$ cat config.mk
export PLATFORM = ihp-sg13g2
export DESIGN_NAME = csi2tx_yuv4208b_p2b_pkr_flat
export DESIGN_NICKNAME = d
export VERILOG_FILES = /design/src/rtl/csi2tx_yuv4208b_p2b_pkr_if.sv /design/src/rtl/csi2tx_yuv4208b_p2b_pkr.sv /design/src/flat_wrapper.sv
export SDC_FILE = /design/constraint.sdc
export NUM_CORES = 1
export LEC_CHECK = 0
export BUFFER_PORTS_ARGS = -buffer_cell sg13g2_buf_2
export CAP_MARGIN = 0
export CORE_ASPECT_RATIO = 1.4
export CORE_MARGIN = 24
export CORE_UTILIZATION = 59
export CTS_CLUSTER_SIZE = 4
export DETAILED_ROUTE_END_ITERATION = 7
export GPL_ROUTABILITY_DRIVEN = 0
export MAX_ROUTING_LAYER = Metal4
export PLACE_DENSITY = 0.83
export RECOVER_POWER = 100
export SYNTH_ARGS = -nofsm -noshare
export SYNTH_HDL_FRONTEND = slang
export SYNTH_SLANG_ARGS = --single-unit
export TNS_END_PERCENT = 30
$ cat constraint.sdc
create_clock -name clk -period 1.8 [get_ports clk]
set_clock_uncertainty 0.05 [all_clocks]
set_input_delay 0.18 -clock clk [delete_from_list [all_inputs] [get_ports clk]]
set_output_delay 0.18 -clock clk [all_outputs]
set_load 0.005 [all_outputs]
$ cat src/rtl/csi2tx_yuv4208b_p2b_pkr_if.sv
// ---------------------------------------------------------------------------
// csi2tx_yuv4208b_p2b_pkr_if
//   Pixel-in / word-out stream bundle for the YUV420 8-bit pixel-to-byte
//   packer.
//
//   Pixel side : pixel_data (Y=[27:20], U=[17:10], V=[7:0]), pix_vld,
//                pix_last, pix_rdy
//   Word side  : dw (8*DW_BYTES, byte0 = first stream byte), dw_be, dw_vld,
//                dw_last, dw_rdy
//
//   modport master : environment view (pixel source + word sink)
//   modport slave  : packer view
// ---------------------------------------------------------------------------
interface csi2tx_yuv4208b_p2b_pkr_if #(
  parameter int DW_BYTES = 4
);
  logic [31:0]           pixel_data;
  logic                  pix_vld;
  logic                  pix_last;
  logic                  pix_rdy;

  logic [8*DW_BYTES-1:0] dw;
  logic [DW_BYTES-1:0]   dw_be;
  logic                  dw_vld;
  logic                  dw_last;
  logic                  dw_rdy;

  modport master (
    output pixel_data, pix_vld, pix_last, dw_rdy,
    input  pix_rdy, dw, dw_be, dw_vld, dw_last
  );

  modport slave (
    input  pixel_data, pix_vld, pix_last, dw_rdy,
    output pix_rdy, dw, dw_be, dw_vld, dw_last
  );
endinterface

$ cat src/rtl/csi2tx_yuv4208b_p2b_pkr.sv
// ---------------------------------------------------------------------------
// csi2tx_yuv4208b_p2b_pkr
//   YUV420 8-bit pixel-to-byte packer for the CSI-2 TX pixel path.
//   Odd lines carry Y only; even lines carry U Y V Y. Bytes are collected in
//   a 2*DW_BYTES accumulator and emitted as DW_BYTES-wide words; the tail of
//   a line goes out as a byte-enabled partial word flagged with dw_last.
//
//   Parameters : DW_BYTES (4 or 8) output word bytes, CNT_W line counter width
//   Ports      : clk, rst_n (async, active low)
//                conv_en    block enable (0 = no intake)
//                even_line  line type, latched on the first pixel of a line
//                line_abort synchronous clear of all line state
//                bus        pixel/word stream bundle (slave modport)
//                line_bytes bytes emitted in the last completed line
// ---------------------------------------------------------------------------
module csi2tx_yuv4208b_p2b_pkr #(
  parameter int DW_BYTES = 4,
  parameter int CNT_W    = 16
) (
  input  logic                        clk,
  input  logic                        rst_n,
  input  logic                        conv_en,
  input  logic                        even_line,
  input  logic                        line_abort,
  csi2tx_yuv4208b_p2b_pkr_if.slave    bus,
  output logic [CNT_W-1:0]            line_bytes
);

  localparam int ACC    = 2 * DW_BYTES;
  localparam int WORD_W = 8 * DW_BYTES;
  localparam int ACC_W  = 8 * ACC;
  localparam int FW     = $clog2(ACC + 1);

  localparam logic [FW-1:0] FILL_DW      = FW'(DW_BYTES);
  // Worst-case push is 3 bytes, so intake stops once that would overflow.
  localparam logic [FW-1:0] FILL_RDY_MAX = FW'(ACC - 3);

  typedef enum logic {ACTIVE, FLUSH} state_t;

  state_t              state_q;
  logic [ACC_W-1:0]    acc_q;
  logic [FW-1:0]       fill_q;
  logic                parity_q;
  logic                in_line_q;
  logic                mode_q;
  logic [CNT_W-1:0]    cnt_q;

  logic [WORD_W-1:0]   dw_q;
  logic [DW_BYTES-1:0] be_q;
  logic                vld_q;
  logic                last_q;

  logic                pix_acc;
  logic                line_even;
  logic [23:0]         push_vec;
  logic [FW-1:0]       push_n;
  logic                ld;
  logic                ld_last;
  logic                hs;
  logic [FW-1:0]       pop_n;
  logic [ACC_W-1:0]    acc_sh;
  logic [ACC_W-1:0]    acc_nx;
  logic [FW-1:0]       fill_sh;
  logic [FW-1:0]       fill_nx;
  logic [DW_BYTES-1:0] be_nx;
  logic [CNT_W:0]      cnt_sum;
  logic [CNT_W-1:0]    cnt_sat;

  // Padding bits of the pixel bus carry no data.
  logic                unused_pix;
  assign unused_pix = ^{bus.pixel_data[31:28], bus.pixel_data[19:18],
                        bus.pixel_data[9:8]};

  // Depends on registers and conv_en only; dw_rdy never reaches pix_rdy.
  assign bus.pix_rdy = conv_en && (state_q == ACTIVE) && (fill_q <= FILL_RDY_MAX);
  assign pix_acc     = bus.pix_vld && bus.pix_rdy;
  assign hs          = vld_q && bus.dw_rdy;

  // The line type is taken from the port only on the first pixel of a line.
  assign line_even   = in_line_q ? mode_q : even_line;

  // A word is released when a full word is buffered, or during FLUSH for
  // whatever remains; the output register must be free or draining.
  assign ld      = (!vld_q || bus.dw_rdy) &&
                   ((fill_q >= FILL_DW) || ((state_q == FLUSH) && (fill_q != '0)));
  assign ld_last = (state_q == FLUSH) && (fill_q <= FILL_DW);
  assign pop_n   = (fill_q >= FILL_DW) ? FILL_DW : fill_q;

  // Bytes at or above fill_q are always zero, so pushes can simply be OR-ed
  // in and a partial word comes out with its unused bytes already cleared.
  // NOTE: every always_comb output gets a default first so no path can leave
  // it unassigned and infer a latch.
  always_comb begin
    push_vec = {16'h0000, bus.pixel_data[27:20]};
    push_n   = FW'(1);
    if (line_even && !parity_q) begin
      push_vec = {bus.pixel_data[7:0], bus.pixel_data[27:20], bus.pixel_data[17:10]};
      push_n   = FW'(3);
    end

    acc_sh  = ld ? (acc_q >> WORD_W) : acc_q;
    fill_sh = ld ? (fill_q - pop_n) : fill_q;
    acc_nx  = acc_sh;
    fill_nx = fill_sh;
    if (pix_acc) begin
      acc_nx  = acc_sh | (ACC_W'(push_vec) << {fill_sh, 3'b000});
      fill_nx = fill_sh + push_n;
    end

    be_nx = '0;
    for (int j = 0; j < DW_BYTES; j++) begin
      be_nx[j] = (FW'(j) < fill_q);
    end

    cnt_sum = {1'b0, cnt_q} + (CNT_W+1)'($countones(be_q));
    cnt_sat = cnt_sum[CNT_W] ? '1 : cnt_sum[CNT_W-1:0];
  end

  // NOTE: sequential state uses non-blocking assignments only, so every
  // register samples the pre-edge values regardless of statement order.
  always_ff @(posedge clk or negedge rst_n) begin
    if (!rst_n) begin
      state_q    <= ACTIVE;
      // NOTE: the accumulator is reset, not left undefined like a RAM,
      // because the zero-above-fill invariant must hold from the first line.
      acc_q      <= '0;
      fill_q     <= '0;
      parity_q   <= 1'b0;
      in_line_q  <= 1'b0;
      mode_q     <= 1'b0;
      cnt_q      <= '0;
      dw_q       <= '0;
      be_q       <= '0;
      vld_q      <= 1'b0;
      last_q     <= 1'b0;
      line_bytes <= '0;
    end else if (line_abort) begin
      // Drops the line in flight, including a word waiting on dw_rdy.
      state_q    <= ACTIVE;
      acc_q      <= '0;
      fill_q     <= '0;
      parity_q   <= 1'b0;
      in_line_q  <= 1'b0;
      mode_q     <= 1'b0;
      cnt_q      <= '0;
      dw_q       <= '0;
      be_q       <= '0;
      vld_q      <= 1'b0;
      last_q     <= 1'b0;
    end else begin
      acc_q  <= acc_nx;
      fill_q <= fill_nx;

      if (pix_acc) begin
        if (!in_line_q) begin
          mode_q <= even_line;
        end
        if (bus.pix_last) begin
          parity_q  <= 1'b0;
          in_line_q <= 1'b0;
          state_q   <= FLUSH;
        end else begin
          parity_q  <= ~parity_q;
          in_line_q <= 1'b1;
        end
      end

      if (ld) begin
        dw_q   <= acc_q[WORD_W-1:0];
        be_q   <= be_nx;
        last_q <= ld_last;
        vld_q  <= 1'b1;
      end else if (hs) begin
        vld_q  <= 1'b0;
      end

      // The dw_last handshake only happens in FLUSH, where no pixel is
      // accepted, so it never competes with the pixel updates above.
      if (hs) begin
        if (last_q) begin
          line_bytes <= cnt_sat;
          cnt_q      <= '0;
          parity_q   <= 1'b0;
          state_q    <= ACTIVE;
        end else begin
          cnt_q      <= cnt_sat;
        end
      end
    end
  end

  assign bus.dw      = dw_q;
  assign bus.dw_be   = be_q;
  assign bus.dw_vld  = vld_q;
  assign bus.dw_last = last_q;

endmodule

$ cat src/flat_wrapper.sv
// flat-port wrapper written by rule: the top's interface ports become plain ports
module csi2tx_yuv4208b_p2b_pkr_flat 
#(
  parameter int DW_BYTES = 4,
  parameter int CNT_W    = 16
)
  (clk, rst_n, conv_en, even_line, line_abort, line_bytes, bus_pixel_data, bus_pix_vld, bus_pix_last, bus_dw_rdy, bus_pix_rdy, bus_dw, bus_dw_be, bus_dw_vld, bus_dw_last);
  csi2tx_yuv4208b_p2b_pkr_if #(.DW_BYTES(DW_BYTES)) bus_i ();
  input  logic clk;
  input  logic rst_n;
  input  logic conv_en;
  input  logic even_line;
  input  logic line_abort;
  output logic [CNT_W-1:0] line_bytes;
  input wire logic [$bits(bus_i.pixel_data)-1:0] bus_pixel_data;
  input wire logic [$bits(bus_i.pix_vld)-1:0] bus_pix_vld;
  input wire logic [$bits(bus_i.pix_last)-1:0] bus_pix_last;
  input wire logic [$bits(bus_i.dw_rdy)-1:0] bus_dw_rdy;
  output wire logic [$bits(bus_i.pix_rdy)-1:0] bus_pix_rdy;
  output wire logic [$bits(bus_i.dw)-1:0] bus_dw;
  output wire logic [$bits(bus_i.dw_be)-1:0] bus_dw_be;
  output wire logic [$bits(bus_i.dw_vld)-1:0] bus_dw_vld;
  output wire logic [$bits(bus_i.dw_last)-1:0] bus_dw_last;
  assign bus_i.pixel_data = bus_pixel_data;
  assign bus_i.pix_vld = bus_pix_vld;
  assign bus_i.pix_last = bus_pix_last;
  assign bus_i.dw_rdy = bus_dw_rdy;
  assign bus_pix_rdy = bus_i.pix_rdy;
  assign bus_dw = bus_i.dw;
  assign bus_dw_be = bus_i.dw_be;
  assign bus_dw_vld = bus_i.dw_vld;
  assign bus_dw_last = bus_i.dw_last;
  csi2tx_yuv4208b_p2b_pkr #(.DW_BYTES(DW_BYTES), .CNT_W(CNT_W)) u_core (.clk(clk), .rst_n(rst_n), .conv_en(conv_en), .even_line(even_line), .line_abort(line_abort), .bus(bus_i), .line_bytes(line_bytes));
endmodule
[Word-level counts from Yosys, hierarchy flattened]
Cells that the tools add are included.
Storage, ports and cells
  flip-flop bits (word level): 142
  output and inout port bits: 55
Cells by class
  bitwise operators: 4
  shift operators: 1
  add/subtract/negate cells: 6
  reduce and logical (&&, ||, !) cells: 18
  $lt $le $gt $ge: 7
  muxes and demuxes: 38
Operator list (count)
  2-to-1 mux 64 bit: 3
  2-to-1 mux 16 bit: 4
  2-to-1 mux 32 bit: 2
  OR 64 bit: 1
  << shifter 24 x 7 -> 64 bit: 1
  2-to-1 mux 24 bit: 1
  2-to-1 mux 4 bit: 6
  2-to-1 mux 1 bit: 21
  adder 16 x 17 -> 17 bit: 1
  adder 17 bit: 1
  <= comparator 4 x 3 -> 1 bit, second input constant: 2
  logical AND 1 bit: 8
  < comparator 1 x 4 -> 1 bit, first input constant: 2
  < comparator 2 x 4 -> 1 bit, first input constant: 2
  nonzero test 2 bit: 3
  adder 1 x 1 -> 2 bit: 2
  adder 4 bit: 1
  >= comparator 4 x 3 -> 1 bit, second input constant: 1
  nonzero test 4 bit: 1
  subtractor 4 bit: 1
  inverter 1 bit: 3
  AND reduction 3 bit: 1
  nonzero test 3 bit: 1
  zero test 1 bit: 2
  2 further kinds: 3

[Depth between registers and ports, before layout]
Gate-level depths: netlist (run 1).
  depth in word-level cells: 9
  depth in mapped cells: 11
  gate-level depth less buffers: 6

[Worst setup path before layout (run 1)]
Ideal clock, no wire load.
  path type: reg-to-reg
  start: reg u_core.be_q[1], in the netlist u_core.bus.dw_be[1]
  end: reg u_core.cnt_q[15]
  cell stages (with the launch flop): 11
  required time: 1.627 ns
  arrival: 1.387 ns
  path buffers: 4
  slack: 0.241 ns
  setup time: 0.123 ns
  path through: dfrbpq_1 buf_16 or2_1 buf_8 a221oi_1 buf_4 nor4_2 buf_8 nand4_1 o21ai_1 nor2b_1
Between the ends
  cells in the longest elaborated chain, start to end: 7
Ends and longest elaborated chain
  start, declared: RTL line csi2tx_yuv4208b_p2b_pkr.sv:49  | logic [DW_BYTES-1:0] be_q;
  start signal, assigned: RTL line csi2tx_yuv4208b_p2b_pkr.sv:170  | be_q <= be_nx;
  adder 1 x 1 -> 2 bit (not written as such): RTL line csi2tx_yuv4208b_p2b_pkr.sv:115  | cnt_sum = {1'b0, cnt_q} + (CNT_W+1)'($countones(be_q));
  adder 17 bit (not written as such): RTL line csi2tx_yuv4208b_p2b_pkr.sv:115
  adder 16 x 17 -> 17 bit: RTL line csi2tx_yuv4208b_p2b_pkr.sv:115
  2-to-1 mux 16 bit: RTL line csi2tx_yuv4208b_p2b_pkr.sv:116  | cnt_sat = cnt_sum[CNT_W] ? '1 : cnt_sum[CNT_W-1:0];
  2-to-1 mux 16 bit: RTL line csi2tx_yuv4208b_p2b_pkr.sv:180  | if (last_q) begin
  2-to-1 mux 16 bit: RTL line csi2tx_yuv4208b_p2b_pkr.sv:179  | if (hs) begin
  2-to-1 mux 16 bit: RTL line csi2tx_yuv4208b_p2b_pkr.sv:137  | end else if (line_abort) begin
  end signal, assigned: RTL line csi2tx_yuv4208b_p2b_pkr.sv:186  | cnt_q <= cnt_sat;
  end, declared: RTL line csi2tx_yuv4208b_p2b_pkr.sv:46  | logic [CNT_W-1:0] cnt_q;
No other way between the ends. The select of a mux whose other input is x is not followed.
A chain may end at the register's enable or synchronous reset.

[Final worst setup path (run 1)]
  start: reg u_core.vld_q, in the netlist u_core.bus.dw_vld
  end: reg u_core.acc_q[43]
Between the ends
  cells in the longest elaborated chain, start to end: 8
  elaborated cells between the ends (all ways): 9
  those cells by class: shift: 1; mux: 4; bitwise: 1; reduce/logical: 3
Ends and longest elaborated chain
  start, declared: RTL line csi2tx_yuv4208b_p2b_pkr.sv:50  | logic vld_q;
  start signal, assigned: RTL line csi2tx_yuv4208b_p2b_pkr.sv:134  | vld_q <= 1'b0;
  start signal, assigned: RTL line csi2tx_yuv4208b_p2b_pkr.sv:148  | vld_q <= 1'b0;
  start signal, assigned: RTL line csi2tx_yuv4208b_p2b_pkr.sv:172  | vld_q <= 1'b1;
  zero test 1 bit *: RTL line csi2tx_yuv4208b_p2b_pkr.sv:84  | assign ld = (!vld_q || bus.dw_rdy) &&
  logical OR 1 bit *: RTL line csi2tx_yuv4208b_p2b_pkr.sv:84
  logical AND 1 bit *: RTL line csi2tx_yuv4208b_p2b_pkr.sv:84
  2-to-1 mux 4 bit: RTL line csi2tx_yuv4208b_p2b_pkr.sv:102  | fill_sh = ld ? (fill_q - pop_n) : fill_q;
  << shifter 24 x 7 -> 64 bit: RTL line csi2tx_yuv4208b_p2b_pkr.sv:106  | acc_nx = acc_sh | (ACC_W'(push_vec) << {fill_sh, 3'b000});
  OR 64 bit: RTL line csi2tx_yuv4208b_p2b_pkr.sv:106
  2-to-1 mux 64 bit *: RTL line csi2tx_yuv4208b_p2b_pkr.sv:105  | if (pix_acc) begin
  2-to-1 mux 64 bit *: RTL line csi2tx_yuv4208b_p2b_pkr.sv:137
  end signal, assigned: RTL line csi2tx_yuv4208b_p2b_pkr.sv:151  | acc_q <= acc_nx;
  end, declared: RTL line csi2tx_yuv4208b_p2b_pkr.sv:41  | logic [ACC_W-1:0] acc_q;
Every way passes the cells marked *; elsewhere a longest branch is shown, timed or not.

==> metrics.txt, run 1 <==
Max Freq=0.579 GHz; root buf cell=buf_8; Power Density=522 nW/um2; Cell Rows=47; Seq pwr share=50.4%; commonest cells after routing, fill and taps aside=168 x buf_1, 142 x dfrbpq_1, 140 x nand2_1, 82 x a21oi_1, 78 x o21ai_1; worst-path fanout max=7; Synth area leaders=dfrbpq_1 49%, nand2_1 7.2%, mux2_1 6.7%, a21oi_1 5.3%, o21ai_1 5.0%; HP Start=bus_pixel_data[6]; Sw Share=17.0%; Final nets=1082; RR Startpoint=u_core.bus.dw_vld$_DFFE_PN0P_; Metal2 WL=16.7 mm; DR vias=7026; largest family of logic cells by synthesized area=simple AND/OR/NAND/NOR gates; Leak=526 nW; post-synthesis xor/xnor area fraction=1.23%; Period Utilization, post-route=95.9%; Ant. Diodes=0; Final Power=8.60 mW; Mean Syn Cell Area=16.4 um2; Ports=95; Req. time, crit path=1.97 ns; vias in the first global route=6846; reg-to-reg slack, setup=0.07 ns; Worst EP arrival=1.90 ns; dpl hpwl=22.5 mm; Yosys top cell area share=49.3%; Most Crowded Layer GR=Metal2; worst hold path endpoint=u_core.acc_q[62]$_DFF_PN0_; Metal4 usage=1.01%; reg2reg end=u_core.acc_q[43]$_DFF_PN0_; crit end category=register; simple logic cell fraction of the synthesized area=18.6%; Setup crit start kind=register; internal power=7.13 mW; fillers=1081; Mapped Area=14100 um2; initial drt markers=625; first-pass detailed-route iteration total=5; post-synthesis compound-gate area fraction=16.9%; Seq/Total Area, Yosys=49.3%; count of state elements after synthesis=142; final wirelength=30.5 mm; Net Switching=1.47 mW; core area=23200 um2; layout cell share with drive strength beyond 1=8.54%; Die W=179 um; CTS H-tree depth=5; max-fanout violation count=1; Worst Hold Class=in -> reg; drc violations=0; CTS max path bufs=3; CTS tree=built; final setup fails=0; Mapped Cells=858; initial core utilization=60.8%; clock-pin slew on the worst setup and hold paths=0.03 ns; mux cell area share after synthesis=6.69%; Yosys warnings=1; relative slew slack=80.8%; first-pass GRT wire length=47.4 mm; Syn-to-layout area delta=16.8%; max cap viols=0; post-DR wirelength/cell=29.0 um; grt ovf=0; final hold violation count=0; Chip Height=231 um; RSZ-0062 raised after global routing=true; most common cell after layout, fill and taps aside=buf_1; Slew Limit Fails=0; violated checks=max-fanout violations; tap cells=0; worst r2r path cells=8; Clock Sinks=142; placed cells=982; Inserted Clock Buffers=49; Clock Latency Late Sink=0.37 ns; grt Metal2 use=27.3%; Metal3 Usage GRT=12.9%; status=complete, but fails checks; Comb power frac=5.3%; Hold Path Cell Cnt=2; Peak VDD IR=7.88 mV; Post-Syn Nets=898; Clk pwr share=44.3%; Worst Setup Path Type=reg -> reg; synth unique cells=32; antenna-violating nets left=0; Via density=6.67; GR Util All Layers=13.7%; Metal4 WL=2.43 mm; Synth area leader=dfrbpq_1; min Tclk post-route=1.73 ns; die area=41300 um2; Worst-Margin Slew=0.482 ns; Non-Filler Instances=1054; initial antenna violation count=0; largest net degree at the start of global routing=17; Port Buffer Count=86; Metal3 wire length=11.5 mm
-- synthesized netlist by cell type --
library cell	instances
nor3_1	10
buf_2	8
buf_16	1
or2_1	8
nor2b_2	2
buf_8	10
nor2_1	22
nand2b_1	8
nor3_2	3
nand3b_1	8
nor2b_1	3
nor4_1	3
and2_1	45
o21ai_1	78
nor2_2	2
mux2_1	52
nor4_2	5
buf_4	9
buf_1	46
and4_1	2
nand2_1	140
nand3_1	18
nand4_1	16
xor2_1	1
inv_1	37
xnor2_1	11
a21o_1	23
and3_1	6
a21oi_1	82
a221oi_1	7
dfrbpq_1	142
a22oi_1	50
-- cell type report --
cell class	instances	area [um2]	area share [%]
Inverter	37	201	1.22
Timing Repair Buffer	207	1630	9.89
Clock inverter	14	76.2	0.462
Sequential cell	142	6960	42.2
Multi-Input combinational cell	605	6110	37.1
Clock buffer	49	1500	9.13
-- stage by stage --
stage / worst slack [ns] / TNS [ns] / utilization, % / cell area, um2 / hold WS [ns]
5_1_grt: -0.0146 / -0.0527 / 71.1 / 16500 / 0.00496
4_1_cts: 0.0676 / 0 / 71.7 / 16600 / 0.00187
3_5_place_dp: 0.0800 / 0 / 64.4 / 14900 / 0.227
3_3_place_gp: 0.172 / 0 / 64.4 / 14900 / 0.222
6_report: 0.0734 / 0 / 71.1 / 16500 / 0.0187
2_1_floorplan: 0.241 / 0 / - / 14100 / 0.202
-- registers in the layout, summed over array words and instances (netlist names) --
signal,flops
u_core.bus.dw,32
u_core.bus.dw_vld,1
u_core.mode_q,1
u_core.acc_q,64
u_core.bus.dw_be,4
u_core.parity_q,1
u_core.cnt_q,16
u_core.state_q,1
u_core.line_bytes,16
u_core.bus.dw_last,1
u_core.fill_q,4
u_core.in_line_q,1
-- how the worst max path moves through the flow --
stage | from | endpoint
3_5_place_dp | bus_dw_rdy | u_core.acc_q[40]$_DFF_PN0_
3_3_place_gp | conv_en | u_core.acc_q[45]$_DFF_PN0_
2_1_floorplan | u_core.bus.dw_be[1]$_DFFE_PN0P_ | u_core.cnt_q[15]$_DFFE_PN0P_
6_report | u_core.bus.dw_vld$_DFFE_PN0P_ | u_core.acc_q[43]$_DFF_PN0_
4_1_cts | u_core.bus.dw_vld$_DFFE_PN0P_ | u_core.acc_q[44]$_DFF_PN0_
5_1_grt | u_core.cnt_q[4]$_DFFE_PN0P_ | u_core.cnt_q[15]$_DFFE_PN0P_
-- cells by family after synthesis --
logic type / after synthesis
AOI/OAI and AO/OA: 240
xor gates and xnor gates: 12
buffers and inverters: 111
DFF: 142
muxes: 52
and+or+nand+nor: 301
-- routing by layer --
metal   vias up  part of all wire (%)
Metal4        0                   7.9
Metal3      333                    38
Metal2     3211                    55
Metal5        -                     0
Metal1     3482                     -
-- power groups by stage --
stage / registers (mW) / clock network (mW) / logic [mW]
final: 4.34 / 3.81 / 0.452
after detailed placement: 4.37 / 0 / 0.435
after floorplan: 4.36 / 0 / 0.258
after global routing: 4.34 / 3.99 / 0.489
after global placement: 4.37 / 0 / 0.428
after CTS: 4.34 / 3.83 / 0.451
-- critical path, cell delays in order (launching register included) --
cell and delay [ns]:
dfrbpq_1 0.21, nand2b_1 0.15, nand3_1 0.09, buf_1 0.11
nand4_1 0.34, nor4_2 0.22, buf_1 0.22, a22oi_1 0.13
o21ai_1 0.06
-- repair_timing --
action / 4_1_cts / 5_1_grt
resized for setup: 0 / 1
hold endpoints to repair: 10 / 0
endpoints found under the setup margin: 0 / 11
hold buffers: 7 / 0
setup buffers: 0 / 2
No activity file was read; power rests on OpenSTA's default activity.
==> run 2, diff against run 1 <==
--- a/config.mk
+++ b/config.mk
@@ -9,12 +9,12 @@
 export CAP_MARGIN = 0
 export CORE_ASPECT_RATIO = 1.4
 export CORE_MARGIN = 24
-export CORE_UTILIZATION = 59
+export CORE_UTILIZATION = 63
 export CTS_CLUSTER_SIZE = 4
 export DETAILED_ROUTE_END_ITERATION = 7
 export GPL_ROUTABILITY_DRIVEN = 0
 export MAX_ROUTING_LAYER = Metal4
-export PLACE_DENSITY = 0.83
+export PLACE_DENSITY = 0.88
 export RECOVER_POWER = 100
 export SYNTH_ARGS = -nofsm -noshare
 export SYNTH_HDL_FRONTEND = slang
==> constraint.sdc (replaced) <==
create_clock -name clk -period 2.01 [get_ports clk]
set_clock_uncertainty 0.05 [all_clocks]
set_input_delay 0.201 -clock clk [delete_from_list [all_inputs] [get_ports clk]]
set_output_delay 0.201 -clock clk [all_outputs]
set_load 0.005 [all_outputs]
==> metrics.txt, run 2 (synthesized netlist as in run 1, its figures left out) <==
status=complete, but fails checks; violated checks=max-fanout violations; most used cell, CP=inv_1; internal power=6.38 mW; RSZ-0062 raised after global routing=false; Net Switching=1.33 mW; Non-Filler Instances=1041; cell chain of the critical path=inv_1, nand4_1, nand2b_1, nor3_1, a221oi_1, inv_1; CTS H-tree depth=5; clock-pin slew on the worst setup and hold paths=0.03 ns; dpl hpwl=22.4 mm; initial core utilization=64.3%; CTS tree=built; final hold violation count=0; Largest stage delay, worst path=0.45 ns; Die W=174 um; Inserted Clock Buffers=49; commonest cells after routing, fill and taps aside=157 x buf_1, 142 x dfrbpq_1, 140 x nand2_1, 82 x a21oi_1, 78 x o21ai_1; RR Startpoint=u_core.state_q$_DFF_PN0_; die area=39300 um2; Sw Share=17.2%; core area=22000 um2; grt ovf=0; reg2reg end=u_core.acc_q[21]$_DFF_PN0_; max cap viols=0; Period Utilization, post-route=90.7%; Worst path top cell family by delay=simple AND/OR/NAND/NOR gates; Leak=463 nW; min Tclk post-route=1.82 ns; CTS max path bufs=3; relative slew slack=80.9%; Worst-Margin Slew=0.478 ns; Core Util, Final=74.6%; Ant. Diodes=0; Comb power frac=5.2%; cts repair resizes=0; Worst Setup Path Type=reg -> reg; final wirelength=31.2 mm; post-route cell area=16400 um2; GR Util All Layers=14.7%; layout cell share with drive strength beyond 1=8.65%; Worst Hold Class=in -> reg; Final nets=1069; Seq pwr share=50.4%; Slew Limit Fails=0; crit path buf inv count=2; post-DR wirelength/cell=30.0 um; max reg flops=64; Worst EP arrival=2.02 ns; Req. time, crit path=2.21 ns; worst hold path endpoint=u_core.acc_q[61]$_DFF_PN0_; Ports=95; crit end category=register; final setup fails=0; largest net degree at the start of global routing=17; Cell Rows=46; HP Start=bus_pixel_data[5]; worst r2r path cells=6; worst-path fanout max=8; TNS Setup=0 ns; DR vias=7291; Clock Latency Late Sink=0.37 ns; Max Freq=0.549 GHz; Biggest register=u_core.acc_q; vias in the first global route=6856; Final Power=7.71 mW; first-pass GRT wire length=48.2 mm; Hold Path Cell Cnt=2; max-fanout violation count=1; Clock Sinks=142; antenna-violating nets left=0; first-pass detailed-route iteration total=5; most common cell after layout, fill and taps aside=buf_1; drc violations=0; Clk pwr share=44.4%; placed cells=974; initial drt markers=674; Peak VDD IR=23.6 mV; Setup crit start kind=register; initial antenna violation count=0; Chip Height=225 um; CP max-delay cell=nor3_1; Post-DP Area=14900 um2; reg-to-reg slack, setup=0.19 ns; root buf cell=buf_8; Port Buffer Count=86; Via density=7.00; Syn-to-layout area delta=16.0%; tap cells=0; Power Density=471 nW/um2
## run 2: changes by cell type in the layout (fill, tap and decap cells not counted)
cell,delta
buf_1,-11
dlygate4sd3_1,-3
nor3_1,+2
nor3_2,-2
buf_2,+1
buf_4,-1
buf_8,+1
nor4_1,-1
nor4_2,+1
## run 2: worst max path at each step
stage / end / from / slack (ns) / depth (start not counted)
finish: u_core.acc_q[21]$_DFF_PN0_ / u_core.state_q$_DFF_PN0_ / 0.19 / 6
global route: u_core.acc_q[26]$_DFF_PN0_ / u_core.state_q$_DFF_PN0_ / 0.08 / 7
CTS: u_core.acc_q[45]$_DFF_PN0_ / u_core.state_q$_DFF_PN0_ / 0.22 / 6
detailed placement: u_core.acc_q[43]$_DFF_PN0_ / conv_en / 0.23 / 7
global placement: u_core.acc_q[46]$_DFF_PN0_ / conv_en / 0.26 / 7
floorplan: u_core.cnt_q[15]$_DFFE_PN0P_ / u_core.bus.dw_be[1]$_DFFE_PN0P_ / 0.45 / 10
## run 2: repair_timing
| item | 4_1_cts | 5_1_grt |
|---|---|---|
| hold buffers | 2 | 2 |
| hold endpoints to repair | 4 | 2 |
| setup buffers | 0 | 0 |
## run 2: area by class of cell
class	instances	area (um2)
clock buffers	49	1500
flip-flops and latches	142	6960
repair buffers	194	1520
inverters	37	201
multi-input cells	605	6110
fillers	938	5580
clock inverters	14	76.2
## run 2: layer usage
metal	vias up	GRT usage, %	wire, um
Metal1	3449	-	-
Metal2	3376	30.1	16300
Metal3	466	13.5	11700
Metal4	0	0.708	3220
Metal5	-	-	0
## run 2: metrics by stage
stage               setup slack (ns)  hold slack [ns]
global placement               0.256            0.221
CTS                            0.222          0.00153
detailed placement             0.226            0.231
global route                  0.0782           0.0233
finish                         0.188           0.0305
floorplan                      0.451            0.220
## run 2: power by group through the flow
| stage | registers, mW | logic (mW) | clock network (mW) |
|---|---|---|---|
| 2_1_floorplan | 3.91 | 0.231 | 0 |
| 4_1_cts | 3.88 | 0.395 | 3.44 |
| 3_3_place_gp | 3.91 | 0.376 | 0 |
| 6_report | 3.88 | 0.401 | 3.43 |
| 3_5_place_dp | 3.91 | 0.384 | 0 |
| 5_1_grt | 3.89 | 0.434 | 3.59 |
==> run 3, diff against run 2 <==
--- a/config.mk
+++ b/config.mk
@@ -5,9 +5,10 @@
 export SDC_FILE = /design/constraint.sdc
 export NUM_CORES = 1
 export LEC_CHECK = 0
+export ABC_CLOCK_PERIOD_IN_PS = 2009
 export BUFFER_PORTS_ARGS = -buffer_cell sg13g2_buf_2
 export CAP_MARGIN = 0
-export CORE_ASPECT_RATIO = 1.4
+export CORE_ASPECT_RATIO = 1.25
 export CORE_MARGIN = 24
 export CORE_UTILIZATION = 63
 export CTS_CLUSTER_SIZE = 4
==> metrics.txt, run 3 (synthesized netlist as in run 1, its figures left out) <==
status=complete, but fails checks; violated checks=max-fanout violations; drc violations=0; Setup crit start kind=register; max reg flops=64; Max Freq=0.551 GHz; Req. time, crit path=2.18 ns; vias in the first global route=6884; first-pass GRT wire length=48.1 mm; Worst Hold Class=in -> reg; Worst Setup Path Type=reg -> reg; core area=21700 um2; post-DR wirelength/cell=30.0 um; Die W=182 um; worst r2r path cells=6; Port Buffer Count=86; die area=39200 um2; Biggest register=u_core.acc_q; worst-path fanout max=8; min Tclk post-route=1.82 ns; max-fanout violation count=1; Via density=6.97; Period Utilization, post-route=90.3%; CTS H-tree depth=5; Clock Latency Late Sink=0.37 ns; Worst-Margin Slew=0.487 ns; Ports=95; CTS tree=built; antenna-violating nets left=0; Ant. Diodes=0; CTS max path bufs=3; cell chain of the critical path=buf_1, buf_1, nand4_1, nor4_2, a22oi_1, o21ai_1; clock-pin slew on the worst setup and hold paths=0.03 ns; critical path depth=6; relative slew slack=80.6%; reg-to-reg slack, setup=0.19 ns; Inserted Clock Buffers=49; final hold violation count=0; initial core utilization=65.1%; CP max-delay cell=nor4_2; final setup fails=0; layout cell share with drive strength beyond 1=8.63%; Chip Height=215 um; initial drt markers=730; Worst path top cell family by delay=simple AND/OR/NAND/NOR gates; first-pass detailed-route iteration total=5; RR Startpoint=u_core.fill_q[1]$_DFF_PN0_; dpl hpwl=22.9 mm; RSZ-0062 raised after global routing=false; Cell Rows=43; Hold Path Cell Cnt=2; tap cells=0; DR vias=7273; Largest stage delay, worst path=0.47 ns; root buf cell=buf_8; Worst EP arrival=1.99 ns; fillers=931; max cap viols=0; crit path buf inv count=2; Clock Sinks=142; Slew Limit Fails=0; Final nets=1071; GR Util All Layers=14.9%; commonest cells after routing, fill and taps aside=160 x buf_1, 142 x dfrbpq_1, 140 x nand2_1, 82 x a21oi_1, 78 x o21ai_1; post-route cell area=16400 um2; reg2reg end=u_core.acc_q[42]$_DFF_PN0_; Post-DP Area=14900 um2; Power Density=468 nW/um2; grt ovf=0; initial antenna violation count=0; Peak VDD IR=5.76 mV; worst hold path endpoint=u_core.acc_q[62]$_DFF_PN0_; final wirelength=31.3 mm; Syn-to-layout area delta=16.2%; TNS Setup=0 ns; most used cell, CP=buf_1; HP Start=bus_pixel_data[6]; Leak=441 nW; largest net degree at the start of global routing=17; most common cell after layout, fill and taps aside=buf_1; crit end category=register
==> run 3: changes by cell type in the layout (fill, tap and decap cells not counted), sizes merged <==
cell | before | now
buf | 239 | 241
==> run 3: timing repair <==
action,4_1_cts,5_1_grt
setup buffers,0,1
endpoints found under the hold margin,4,2
hold buffers,2,2
gates resized for setup,0,0
setup endpoints to repair,0,2
==> run 3: metal layers <==
metal   vias up  global-route usage [%]  wire [um]
Metal1     3457                       -          -
Metal2     3368                    29.7      16400
Metal3      448                    14.1      12200
Metal4        0                    1.07       2750
Metal5        -                       -          0
==> run 3: power breakdown <==
part / total, mW / switching [mW] / internal, mW
Combinational: 0.402 / 0.261 / 0.141
Sequential: 3.88 / 0.0207 / 3.86
Clock: 3.39 / 1.01 / 2.38
==> run 3: worst max path at each step <==
stage / startpoint / end / slack, ns
after floorplan: u_core.bus.dw_be[1]$_DFFE_PN0P_ / u_core.cnt_q[15]$_DFFE_PN0P_ / 0.45
after global placement: u_core.bus.dw_be[0]$_DFFE_PN0P_ / u_core.cnt_q[4]$_DFFE_PN0P_ / 0.25
after detailed placement: u_core.bus.dw_be[3]$_DFFE_PN0P_ / u_core.cnt_q[4]$_DFFE_PN0P_ / 0.21
after CTS: u_core.bus.dw_be[3]$_DFFE_PN0P_ / u_core.cnt_q[10]$_DFFE_PN0P_ / 0.15
after global routing: u_core.bus.dw_be[0]$_DFFE_PN0P_ / u_core.cnt_q[4]$_DFFE_PN0P_ / 0.07
final: u_core.fill_q[1]$_DFF_PN0_ / u_core.acc_q[42]$_DFF_PN0_ / 0.19
==> run 3: per-stage QoR <==
stage,setup WS [ns],total power [mW],hold WS (ns),cells,util [%]
floorplan,0.451,4.14,0.220,858,-
global placement,0.252,4.29,0.223,975,68.5
detailed placement,0.214,4.30,0.233,975,68.5
CTS,0.151,7.68,0.00862,1040,76.0
global route,0.0659,7.87,0.00388,1043,75.6
finish,0.194,7.68,0.0320,1043,75.6
==> run 3: area by class of cell <==
type                            count  area (um2)  share of cell area [%]
Inverter                           37         201                    1.23
Clock buffer                       49        1500                    9.17
Multi-Input combinational cell    605        6110                    37.3
Sequential cell                   142        6960                    42.4
Timing Repair Buffer              196        1550                    9.43
Clock inverter                     14        76.2                   0.465
